File: src/rtl/tower_topk_sorter.sv
// Streaming top-K tower sorter: keeps the K highest-ET towers at/above threshold
// in a sorted register list, presented as rank-ordered flattened buses at frame end.
module tower_topk_sorter #(
  parameter int unsigned ET_W  = 10,
  parameter int unsigned E_W   = 10,
  parameter int unsigned ETA_W = 6,
  parameter int unsigned PHI_W = 6,
  parameter int unsigned K     = 8,
  parameter int unsigned CNT_W = 10
) (
  input  logic                 clk,
  input  logic                 rst,
  input  logic [ET_W-1:0]      et_threshold,
  input  logic                 in_valid,
  output logic                 in_ready,
  input  logic [ET_W-1:0]      in_et,
  input  logic [E_W-1:0]       in_e,
  input  logic [ETA_W-1:0]     in_eta,
  input  logic [PHI_W-1:0]     in_phi,
  input  logic                 in_last,
  output logic                 out_valid,
  input  logic                 out_ready,
  output logic [K*ET_W-1:0]    out_ets,
  output logic [K*E_W-1:0]     out_es,
  output logic [K*ETA_W-1:0]   out_etas,
  output logic [K*PHI_W-1:0]   out_phis,
  output logic [CNT_W-1:0]     out_count,
  output logic [CNT_W-1:0]     out_nseen,
  output logic [CNT_W-1:0]     out_nkept
);

  typedef enum logic {COLLECT, DONE} state_t;

  state_t            state, state_nx;
  logic [K-1:0]      slot_v;
  logic [ET_W-1:0]   slot_et  [K];
  logic [E_W-1:0]    slot_e   [K];
  logic [ETA_W-1:0]  slot_eta [K];
  logic [PHI_W-1:0]  slot_phi [K];
  logic [CNT_W-1:0]  n_seen, n_kept;
  logic [K-1:0]      ins_here, shift;
  logic              accept, qualified, release_frame;

  always_ff @(posedge clk or negedge rst) begin
    if (!rst) state <= COLLECT;
    else      state <= state_nx;
  end

  always_comb begin
    state_nx      = state;
    in_ready      = 1'b0;
    out_valid     = 1'b0;
    release_frame = 1'b0;
    case (state)
      COLLECT: begin
        in_ready = 1'b1;
        if (in_valid && in_last) state_nx = DONE;
      end
      DONE: begin
        out_valid = 1'b1;
        if (out_ready) begin
          release_frame = 1'b1;
          state_nx      = COLLECT;
        end
      end
      default: state_nx = COLLECT;
    endcase
  end

  assign accept    = in_valid && in_ready;
  assign qualified = accept && (in_et >= et_threshold);

  // First beaten slot takes the new tower; every slot after it shifts down one rank.
  always_comb begin
    logic found;
    logic beats;
    found    = 1'b0;
    beats    = 1'b0;
    ins_here = '0;
    shift    = '0;
    for (int unsigned i = 0; i < K; i++) begin
      beats       = !slot_v[i] || (in_et > slot_et[i]);
      ins_here[i] = beats && !found;
      shift[i]    = found;
      found       = found | beats;
    end
  end

  always_ff @(posedge clk or negedge rst) begin
    if (!rst) begin
      slot_v <= '0;
      for (int unsigned i = 0; i < K; i++) begin
        slot_et[i]  <= '0;
        slot_e[i]   <= '0;
        slot_eta[i] <= '0;
        slot_phi[i] <= '0;
      end
    end else if (release_frame) begin
      slot_v <= '0;
      for (int unsigned i = 0; i < K; i++) begin
        slot_et[i]  <= '0;
        slot_e[i]   <= '0;
        slot_eta[i] <= '0;
        slot_phi[i] <= '0;
      end
    end else if (qualified) begin
      for (int unsigned i = 0; i < K; i++) begin
        if (ins_here[i]) begin
          slot_v[i]   <= 1'b1;
          slot_et[i]  <= in_et;
          slot_e[i]   <= in_e;
          slot_eta[i] <= in_eta;
          slot_phi[i] <= in_phi;
        end
      end
      for (int unsigned i = 1; i < K; i++) begin
        if (shift[i]) begin
          slot_v[i]   <= slot_v[i-1];
          slot_et[i]  <= slot_et[i-1];
          slot_e[i]   <= slot_e[i-1];
          slot_eta[i] <= slot_eta[i-1];
          slot_phi[i] <= slot_phi[i-1];
        end
      end
    end
  end

  always_ff @(posedge clk or negedge rst) begin
    if (!rst) begin
      n_seen <= '0;
      n_kept <= '0;
    end else if (release_frame) begin
      n_seen <= '0;
      n_kept <= '0;
    end else begin
      if (accept && (n_seen != '1))    n_seen <= n_seen + 1'b1;
      if (qualified && (n_kept != '1)) n_kept <= n_kept + 1'b1;
    end
  end

  always_comb begin
    out_count = '0;
    out_ets   = '0;
    out_es    = '0;
    out_etas  = '0;
    out_phis  = '0;
    for (int unsigned i = 0; i < K; i++) begin
      out_count                   = out_count + CNT_W'(slot_v[i]);
      out_ets[i*ET_W +: ET_W]     = slot_et[i];
      out_es[i*E_W +: E_W]        = slot_e[i];
      out_etas[i*ETA_W +: ETA_W]  = slot_eta[i];
      out_phis[i*PHI_W +: PHI_W]  = slot_phi[i];
    end
  end

  assign out_nseen = n_seen;
  assign out_nkept = n_kept;

endmodule

File: config.mk
export PLATFORM = ihp-sg13g2
export DESIGN_NAME = tower_topk_sorter
export DESIGN_NICKNAME = d
export VERILOG_FILES = /design/src/rtl/tower_topk_sorter.sv
export SDC_FILE = /design/constraint.sdc
export NUM_CORES = 1
export LEC_CHECK = 0
export ABC_AREA = 1
export BUFFER_PORTS_ARGS = -buffer_cell sg13g2_buf_2
export CORE_MARGIN = 17
export CORE_UTILIZATION = 38
export CTS_BUF_LIST = sg13g2_buf_4
export DETAILED_ROUTE_END_ITERATION = 6
export GPL_ROUTABILITY_DRIVEN = 0
export PLACE_DENSITY_LB_ADDON = 0.05
export SLEW_MARGIN = 20
export SYNTH_ARGS = -nofsm -noshare
export SYNTH_HDL_FRONTEND = slang
export SYNTH_SLANG_ARGS = --single-unit
File: constraint.sdc
create_clock -name clk -period 1.78 [get_ports clk]
set_input_delay 0.178 -clock clk [delete_from_list [all_inputs] [get_ports clk]]
set_output_delay 0.178 -clock clk [all_outputs]
set_load 0.005 [all_outputs]
## Word level (Yosys, flattened, before mapping)

Cells that the tools add are included.

- Bits of input ports: 47
- Bits in registers: 285

- Add/sub/neg operators: 9
- Reduce and logical (&&, ||, !) cells: 54
- Eq/ne operators: 2
- Mux-type cells: 96
- Bitwise operators: 7
- Order comparisons: 9

Operators with widths:

| cell | number |
|---|---|
| $mux W10 | 34 |
| $mux W80 | 4 |
| $mux W48 | 4 |
| $mux W6 | 30 |
| $gt A10 B10 Y1 | 8 |
| $mux W1 | 21 |
| $reduce_bool A3 Y1 | 7 |
| $add A10 B1 Y10 const B | 2 |
| $ne A10 B10 Y1 const B | 2 |
| $mux W8 | 2 |
| $reduce_and A2 Y1 | 8 |
| $logic_not A1 Y1 | 15 |
| $logic_and A1 B1 Y1 | 12 |
| $ge A10 B10 Y1 | 1 |
| $add A7 B1 Y8 | 1 |
| $logic_or A1 B1 Y1 | 8 |
| $reduce_bool A2 Y1 | 4 |
| $add A6 B1 Y7 | 1 |
| $add A5 B1 Y6 | 1 |
| $or A1 B1 Y1 | 6 |
| $add A4 B1 Y5 | 1 |
| $add A3 B1 Y4 | 1 |
| $add A2 B1 Y3 | 1 |
| $add A1 B1 Y2 | 1 |
| other kinds (2) | 2 |

## Longest topological paths before layout

Gate-level depths: netlist (run 1).

- Depth after elaboration: 14
- Mapped depth: 23
- Gate-level depth less buffers: 20

## Worst setup path after synthesis (run 1)

OpenSTA, ideal clock, no wires.

- Kind: input-to-reg
- Start point: input port in_et[5]
- End point: register slot_et, in the netlist out_ets[70]
- Required time: 1662 ps
- Path buffers: 6
- Data arrival time: 1658 ps
- Stages on the path: 21
- Path slack: 4 ps
- Setup time: 118 ps
- Cells stage by stage: buf_8 buf_4 nand2_1 o21ai_1 nor2_2 nor2b_1 nand2_1 nor2_2 nand2b_2 nand2_1 nand2_1 nor3_2 nand4_1 buf_4 nand2_2 buf_8 nand3_1 buf_4 buf_8 nand2_2 nand2_2

- Cells in the longest elaborated chain, start to end: 12
- Elaborated cells between the ends (all ways): 32
- Those cells by class: order compare (9); mux (3); bitwise (6); reduce/logical (14)

Ends and longest elaborated chain:

| item | RTL line | source |
|---|---|---|
| start, declared | 16 | `input logic [ET_W-1:0] in_et,` |
| $gt A10 B10 Y1 | 82 | `beats = !slot_v[i] \|\| (in_et > slot_et[i]);` |
| $logic_or A1 B1 Y1 | 82 |  |
| $or A1 B1 Y1 (6 in series) | 85 | `found = found \| beats;` |
| $logic_not A1 Y1 | 83 | `ins_here[i] = beats && !found;` |
| $logic_and A1 B1 Y1 | 83 |  |
| $reduce_bool A3 Y1 (no line) | - |  |
| $reduce_and A2 Y1 (no line) | - |  |
| end signal, assigned by index | 110 | `slot_et[i] <= in_et;` |
| end signal, assigned by index | 119 | `slot_et[i] <= slot_et[i-1];` |
| end, declared | 36 | `logic [ET_W-1:0] slot_et [K];` |

Parallel ways exist; a longest one is shown, timed or not. The select of a mux whose other input is x is not followed.
A chain may end at the register's enable or synchronous reset.

## Worst setup path after layout (run 1)

- Start point: register slot_v[0]
- End point: output port out_count[3]

- Cells in the longest elaborated chain, start to end: 7

Ends and longest elaborated chain:

| item | RTL line | source |
|---|---|---|
| start, declared | 35 | `logic [K-1:0] slot_v;` |
| start signal, assigned by index | 118 | `slot_v[i] <= slot_v[i-1];` |
| $add A1 B1 Y2 | 148 | `out_count = out_count + CNT_W'(slot_v[i]);` |
| $add A2 B1 Y3 | 148 |  |
| $add A3 B1 Y4 | 148 |  |
| $add A4 B1 Y5 | 148 |  |
| $add A5 B1 Y6 | 148 |  |
| $add A6 B1 Y7 | 148 |  |
| $add A7 B1 Y8 | 148 |  |
| end, declared | 27 | `output logic [CNT_W-1:0] out_count,` |

Every way passes these cells.

==> run_results.csv, run 1 <==
group,metric,value,unit
synth,synth_top_area_share,45.3,%
sta,hold_viol_final,0,
critical_path,worst-path-max-fanout,3,
critical_path,cp.arrival,2010,ps
final_layout,nFillCells,4739,
global_route,gr-total-overflow,0,
sta,fin_ws,-405,ps
detailed_routing,drc_errors,0,
detailed_routing,viasPerCell,5.68,
critical_path,setup.worst_path.class,"reg -> out",
floorplan,chipHeight,319,microns
sta,period_share,123,%
detailed_routing,ant_nets,0,
sta,relSlewSlack,87.5,%
sta,timing.hold.ws,36.3,ps
final_layout,syn2layout_area_growth,40.6,%
critical_path,crit_path_start_kind,"register",
pwr,powerDensity,547,mW/mm^2
floorplan,tap_cells,0,
synth,yosys_warnings,1,
global_route,antenna_found_initial,0,
final_layout,multiInputGateArea,0.0140,sq mm
status,status,"complete, but fails checks",
detailed_routing,dr_total_vias,18200,
sta,rsz0062_at_grt,"yes",
detailed_routing,dr.first_iter.drc_count,1056,
final_layout,drive_above_1_share,29.5,%
place,portBuffers,328,
floorplan,die_w,319,microns
pwr,ir_worst_vdd,13.1,mV
synth,postSynthAreaPerCell,13.6,sq um
synth,netlist_instances,2271,
floorplan,core,0.0795,sq mm
final_layout,final_nets,3210,
clock_network,htree_levels,3,
clock_network,clock_latency,450,ps
global_route,grt_pass1_vias,18400,
status,violations,"negative setup slack",
sta,slew_violations,0,
floorplan,start_util,38.7,%
critical_path,cp_slowest_cell,"dfrbpq_2",
place,post-place-cells,3018,
final_layout,final_cells,3202,
synth,synth_seq_cells,285,
detailed_routing,wl,94.3,mm
clock_network,clockBufferDepth,3,
detailed_routing,wire_per_inst,29.4,microns
clock_network,clk_pin_slew,40,ps
pwr,leakage,2550,nW
sta,drv_fanout,0,
critical_path,crit_top_cell,"buf_1",
floorplan,ios,335,
critical_path,required,1600,ps
critical_path,end_kind,"output port",
sta,finClkSkew,32.5,ps
pwr,finalPower,23.7,mW
final_layout,seqCellArea,0.0140,sq mm
place,hpwl,76.4,mm
critical_path,crit_chain,"nand2_2, a21oi_1, nand2b_1, xnor2_1, buf_1, buf_1, nor2_1, nor2_2, nand2_1, nand2_1, xor2_1, nand2_2, nor2_2, buf_1, buf_2",
sta,final-setup-viol-count,169,
critical_path,max_stage_delay,220,ps
clock_network,cts_root_buffer,"buf_4",
job,cap_violations,0,
floorplan,die_area,0.102,sq mm
final_layout,diodes,0,
synth,synthDistinctLibCells,37,
synth,yosysTopAreaCell,"dfrbpq_1",
critical_path,cp.buffers_inverters,4,
synth,synthTopCellsByArea,"dfrbpq_1, nand2_1, o21ai_1",
global_route,grt_max_degree,9,
min_path,hp-class,"in -> reg",
sta,max_freq,458,MHz
global_route,track_usage,11.8,%
clock_network,cts_inserted_buffers,63,
clock_network,clock-sinks,285,
detailed_routing,drtPass1Iterations,5,
clock_network,cts_tree,"built",
sta,worst_pin_slew,312,ps
sta,fin_crit,2190,ps
place,dpl_worst_slack,-437,ps
critical_path,reg2reg_slack,-370,ps
synth,syn-cell-area,0.0308,sq mm
critical_path,critPathTopFamily,"simple AND/OR/NAND/NOR gates",
global_route,grt_pass1_wl,138,mm
floorplan,num_rows,74,
synth,seq_area_frac_synth,45.3,%
## cells in the final DEF (no fill, tap or decap), types with 42 or more instances in the layout
cell | netlist | routed
a21oi_1 | 156 | 129
buf_2 | 44 | 411
nor2_2 | 5 | 58
buf_4 | 42 | 84
nand2_1 | 500 | 404
inv_1 | 246 | 272
nor2_1 | 182 | 129
nor2b_1 | 53 | 44
nand2_2 | 40 | 136
buf_16 | 3 | 66
buf_1 | 79 | 389
nand3_1 | 77 | 77
o21ai_1 | 352 | 352
buf_8 | 17 | 106
nand4_1 | 42 | 42
dfrbpq_1 | 285 | 274
## Yosys cell counts (all sizes together)
cell type,n
nor3,28
nand3b,5
nand3,77
dfrbpq,285
xnor2,9
nor2,187
a22oi,36
xor2,8
nor2b,54
nand2,540
nor4,8
buf,185
a21o,6
and3,2
tielo,1
and2,5
nand4,42
a21oi,157
nand2b,16
a221oi,1
inv,260
o21ai,352
mux2,7
## cell type report
type                            instances  area share [%]
Timing Repair Buffer                 1007            29.1
Clock inverter                         39           0.520
Tie cell                                6           0.101
Inverter                              260            3.59
Clock buffer                           65            2.18
Sequential cell                       285            32.3
Multi-Input combinational cell       1540            32.3
## timing repair
item,4_1_cts,5_1_grt
hold buffers,16,0
gates resized for setup,246,235
endpoints found under the hold margin,19,0
endpoints found under the setup margin,215,270
setup buffers,42,40
cloned,0,0
pin swaps,71,71
## where the power goes
part / internal, mW / switching, mW / total, mW
registers: 11.2 / 1.09 / 12.3
logic: 4.18 / 4.07 / 8.25
clock network: 1.41 / 1.76 / 3.17
total: 16.8 / 6.92 / 23.7
## worst min-delay path: cells and delay by family
kind	cells	cell delay (ps)
compound gates	2	170
buf+inv	1	110
## routing by layer
layer | wire, microns | part of all wire [%] | GRT usage, % | vias up
Metal5 | 0 | 0 | 0 | -
Metal3 | 41400 | 44 | 18.7 | 373
Metal4 | 2750 | 2.9 | 0.0754 | 0
Metal1 | - | - | - | 9405
Metal2 | 50200 | 53 | 29.6 | 8412
## through the flow
stage	TNS (ps)	instance area (sq um)	utilization [%]
2_1_floorplan	0	30800	-
3_3_place_gp	-71700	37700	47.5
3_5_place_dp	-74310	37700	47.5
4_1_cts	-35970	41500	52.2
5_1_grt	-76260	43300	54.5
6_report	-48750	43300	54.5
## final timing paths
path	cells past startpoint	endpoint	start
min	3	out_etas[24]$_DFFE_PN0P_	in_eta[0]
min reg2reg	2	out_phis[3]$_DFFE_PN0P_	out_phis[3]$_DFFE_PN0P_
max	15	out_count[3]	slot_v[0]$_DFFE_PN0P_
max in group asynchronous	4	out_nkept[2]$_DFFE_PN0P_	rst
min in group asynchronous	2	out_phis[30]$_DFFE_PN0P_	rst
max reg2reg	18	out_es[71]$_DFFE_PN0P_	out_ets[38]$_DFFE_PN0P_
## registers in the layout, indices dropped and copies added (netlist names)
signal	count
out_es	80
out_ets	80
out_etas	48
out_phis	48
out_nkept	10
out_nseen	10
slot_v	8
state	1
## logic make-up after synthesis
| logic type | after synthesis | share of synthesized area, % |
|---|---|---|
| flops | 285 | 45.3 |
| buf+inv | 445 | 11.7 |
| simple gates | 964 | 25.2 |
| xor+xnor | 17 | 0.801 |
| compound gates | 552 | 16.6 |
| other cells | 1 | 0.0236 |
| mux | 7 | 0.412 |
Note: power is estimated with default switching activity, not from simulation.
==> inputs of run 2 (changes only) <==
Settings changed: CTS_BUF_LIST sg13g2_buf_4 to unset.
==> run_results.csv, run 2 (synthesis results as in run 1) <==
group,metric,value,unit
critical_path,crit_top_cell,"buf_8",
sta,timing.hold.ws,94.5,ps
critical_path,required,1930,ps
final_layout,nFillCells,4660,
detailed_routing,viasPerCell,5.74,
floorplan,ios,335,
clock_network,clock-sinks,285,
min_path,hp-class,"in -> reg",
place,dpl_worst_slack,-437,ps
sta,worst_pin_slew,320,ps
pwr,p_int,19.3,mW
pwr,powerDensity,608,mW/mm^2
critical_path,reg2reg_slack,-340,ps
sta,drv_fanout,0,
critical_path,cp.arrival,2270,ps
clock_network,cts_hold_buf,0,
sta,final-setup-viol-count,169,
clock_network,clk_pin_slew,30,ps
final_layout,mostFrequentLayoutCells,"nand2_1, buf_2, buf_1, o21ai_1, dfrbpq_1",
sta,hold_viol_final,0,
final_layout,final_cells,3124,
critical_path,critPathTopFamily,"buffers and inverters",
pwr,p_sw_share,27.1,%
detailed_routing,drtPass1Iterations,5,
sta,finClkSkew,6.09,ps
sta,relSlewSlack,87.2,%
detailed_routing,dr.first_iter.drc_count,1102,
critical_path,timing.rr.start,"out_ets[38]$_DFFE_PN0P_",
pwr,finalPower,26.4,mW
clock_network,clock_latency,280,ps
sta,max_freq,472,MHz
critical_path,ff2ff_path_depth,20,
global_route,grt_max_degree,9,
pwr,leakage,2570,nW
clock_network,cts_tree,"built",
floorplan,die_w,319,microns
critical_path,crit_path_start_kind,"register",
clock_network,cts_inserted_buffers,45,
final_layout,final_nets,3168,
critical_path,max_stage_delay,200,ps
detailed_routing,routed-wl-metal4,3.10,mm
final_layout,layout_commonest_cell,"nand2_1",
detailed_routing,drc_errors,0,
floorplan,num_rows,74,
floorplan,core,0.0795,sq mm
global_route,track_usage,11.7,%
critical_path,r2r-end,"out_phis[19]$_DFFE_PN0P_",
sta,rsz0062_at_grt,"yes",
place,post-place-cells,3018,
clock_network,htree_levels,3,
critical_path,endpoint,"out_phis[19]$_DFFE_PN0P_",
critical_path,worst-path-max-fanout,8,
place,hpwl,76.4,mm
clock_network,cts_root_buffer,"buf_16",
critical_path,crit_chain,"xnor2_1, nand3_1, nor2b_1, buf_1, buf_2, nand3_1, nand2_2, buf_1, a21oi_2, nand3_1, buf_8, buf_8, buf_8, nor2_2, buf_8, nor2_2, buf_8, buf_16, nor2_2, a21oi_2",
critical_path,setup.worst_path.class,"reg -> reg",
sta,fin_ws,-341,ps
detailed_routing,ant_nets,0,
critical_path,worst_setup_path_startpoint,"out_ets[38]$_DFFE_PN0P_",
final_layout,diodes,0,
detailed_routing,wl_metal2,49.4,mm
critical_path,cp.buffers_inverters,9,
global_route,grt_pass1_wl,137,mm
place,portBuffers,328,
detailed_routing,wire_per_inst,29.9,microns
sta,period_share,119,%
global_route,grt_pass1_vias,18100,
min_path,min_from,"in_last",
pwr,switchingPower,7.16,mW
detailed_routing,wl,93.4,mm
sta,fin_crit,2120,ps
status,status,"complete, but fails checks",
floorplan,start_util,38.7,%
clock_network,clockBufferDepth,3,
critical_path,end_kind,"register",
detailed_routing,dr_wl_metal3,40.9,mm
final_layout,syn2layout_area_growth,41.1,%
global_route,antenna_found_initial,0,
detailed_routing,dr_total_vias,17900,
pwr,ir_worst_vdd,27.9,mV
pwr,p_clk_share,23.2,%
pwr,p_seq_share,46.5,%
floorplan,die_area,0.102,sq mm
final_layout,utilization,54.7,%
sta,slew_violations,0,
floorplan,tap_cells,0,
critical_path,crit_cells,20,
job,cap_violations,0,
status,violations,"negative setup slack",
global_route,gr-total-overflow,0,
pwr,power_frac_comb,30.2,%
floorplan,chipHeight,319,microns
final_layout,drive_above_1_share,27.9,%
critical_path,cp_slowest_cell,"dfrbpq_2",
run 2: cell count changes in the layout (fill, tap and decap cells not counted), moves of 16 or more:
cell / previous run / this run
nand2_2: 136 / 114
buf_16: 66 / 102
inv_1: 272 / 242
buf_4: 84 / 20
nand2_1: 404 / 426
dlygate4sd3_1: 16 / 0
run 2: worst min-delay path by stage:
stage | endpoint | slack, ps | cells after the start
after floorplan | out_es[0]$_DFFE_PN0P_ | 280 | 0
final | state$_DFF_PN0_ | 90 | 3
after global routing | state$_DFF_PN0_ | 50 | 3
after global placement | out_etas[5]$_DFFE_PN0P_ | 290 | 2
after detailed placement | out_etas[47]$_DFFE_PN0P_ | 300 | 2
after CTS | state$_DFF_PN0_ | 40 | 3
run 2: timing repair:
| action | CTS | global route |
|---|---|---|
| setup endpoints to repair | 207 | 273 |
| setup buffers | 35 | 33 |
| resized for setup | 176 | 228 |
| pin swaps | 55 | 71 |
run 2: metrics by stage:
stage / cell area [sq um] / TNS (ps)
finish: 43500 / -43910
global route: 43500 / -71820
global placement: 37700 / -71700
floorplan: 30800 / 0
CTS: 41400 / -31160
detailed placement: 37700 / -74310
run 2: worst reg2reg max path: stages (launching register included):
cell and delay, ps:
dfrbpq_2 200, xnor2_1 190, nand3_1 140, nor2b_1 110, buf_1 90, buf_2 70
nand3_1 80, nand2_2 70, buf_1 90, a21oi_2 50, nand3_1 70, buf_8 90
buf_8 60, buf_8 60, nor2_2 30, buf_8 100, nor2_2 130, buf_8 160
buf_16 100, nor2_2 30, a21oi_2 70
run 2: layout make-up:
type	count	area, sq um	share of cell area, %
clock buffers	50	2250	5.17
multi-input cells	1540	13800	31.8
flip-flops and latches	285	14000	32.2
inverters	260	1530	3.52
tie cells	6	43.5	0.100
repair buffers	983	11800	27.2
run 2: per-layer routing:
layer / up-vias / part of all wire, % / global-route usage [%]
Metal3: 414 / 44 / 18.5
Metal5: - / 0.013 / 0
Metal1: 9283 / - / -
Metal2: 8231 / 53 / 29.2
Metal4: 3 / 3.3 / 0.188
run 2: power groups by stage:
stage	registers (mW)	logic, mW	clock network (mW)
2_1_floorplan	12.0	3.33	0
3_3_place_gp	12.3	6.94	0
3_5_place_dp	12.3	7.02	0
4_1_cts	12.3	7.46	6.18
5_1_grt	12.5	8.81	6.42
6_report	12.3	7.99	6.15
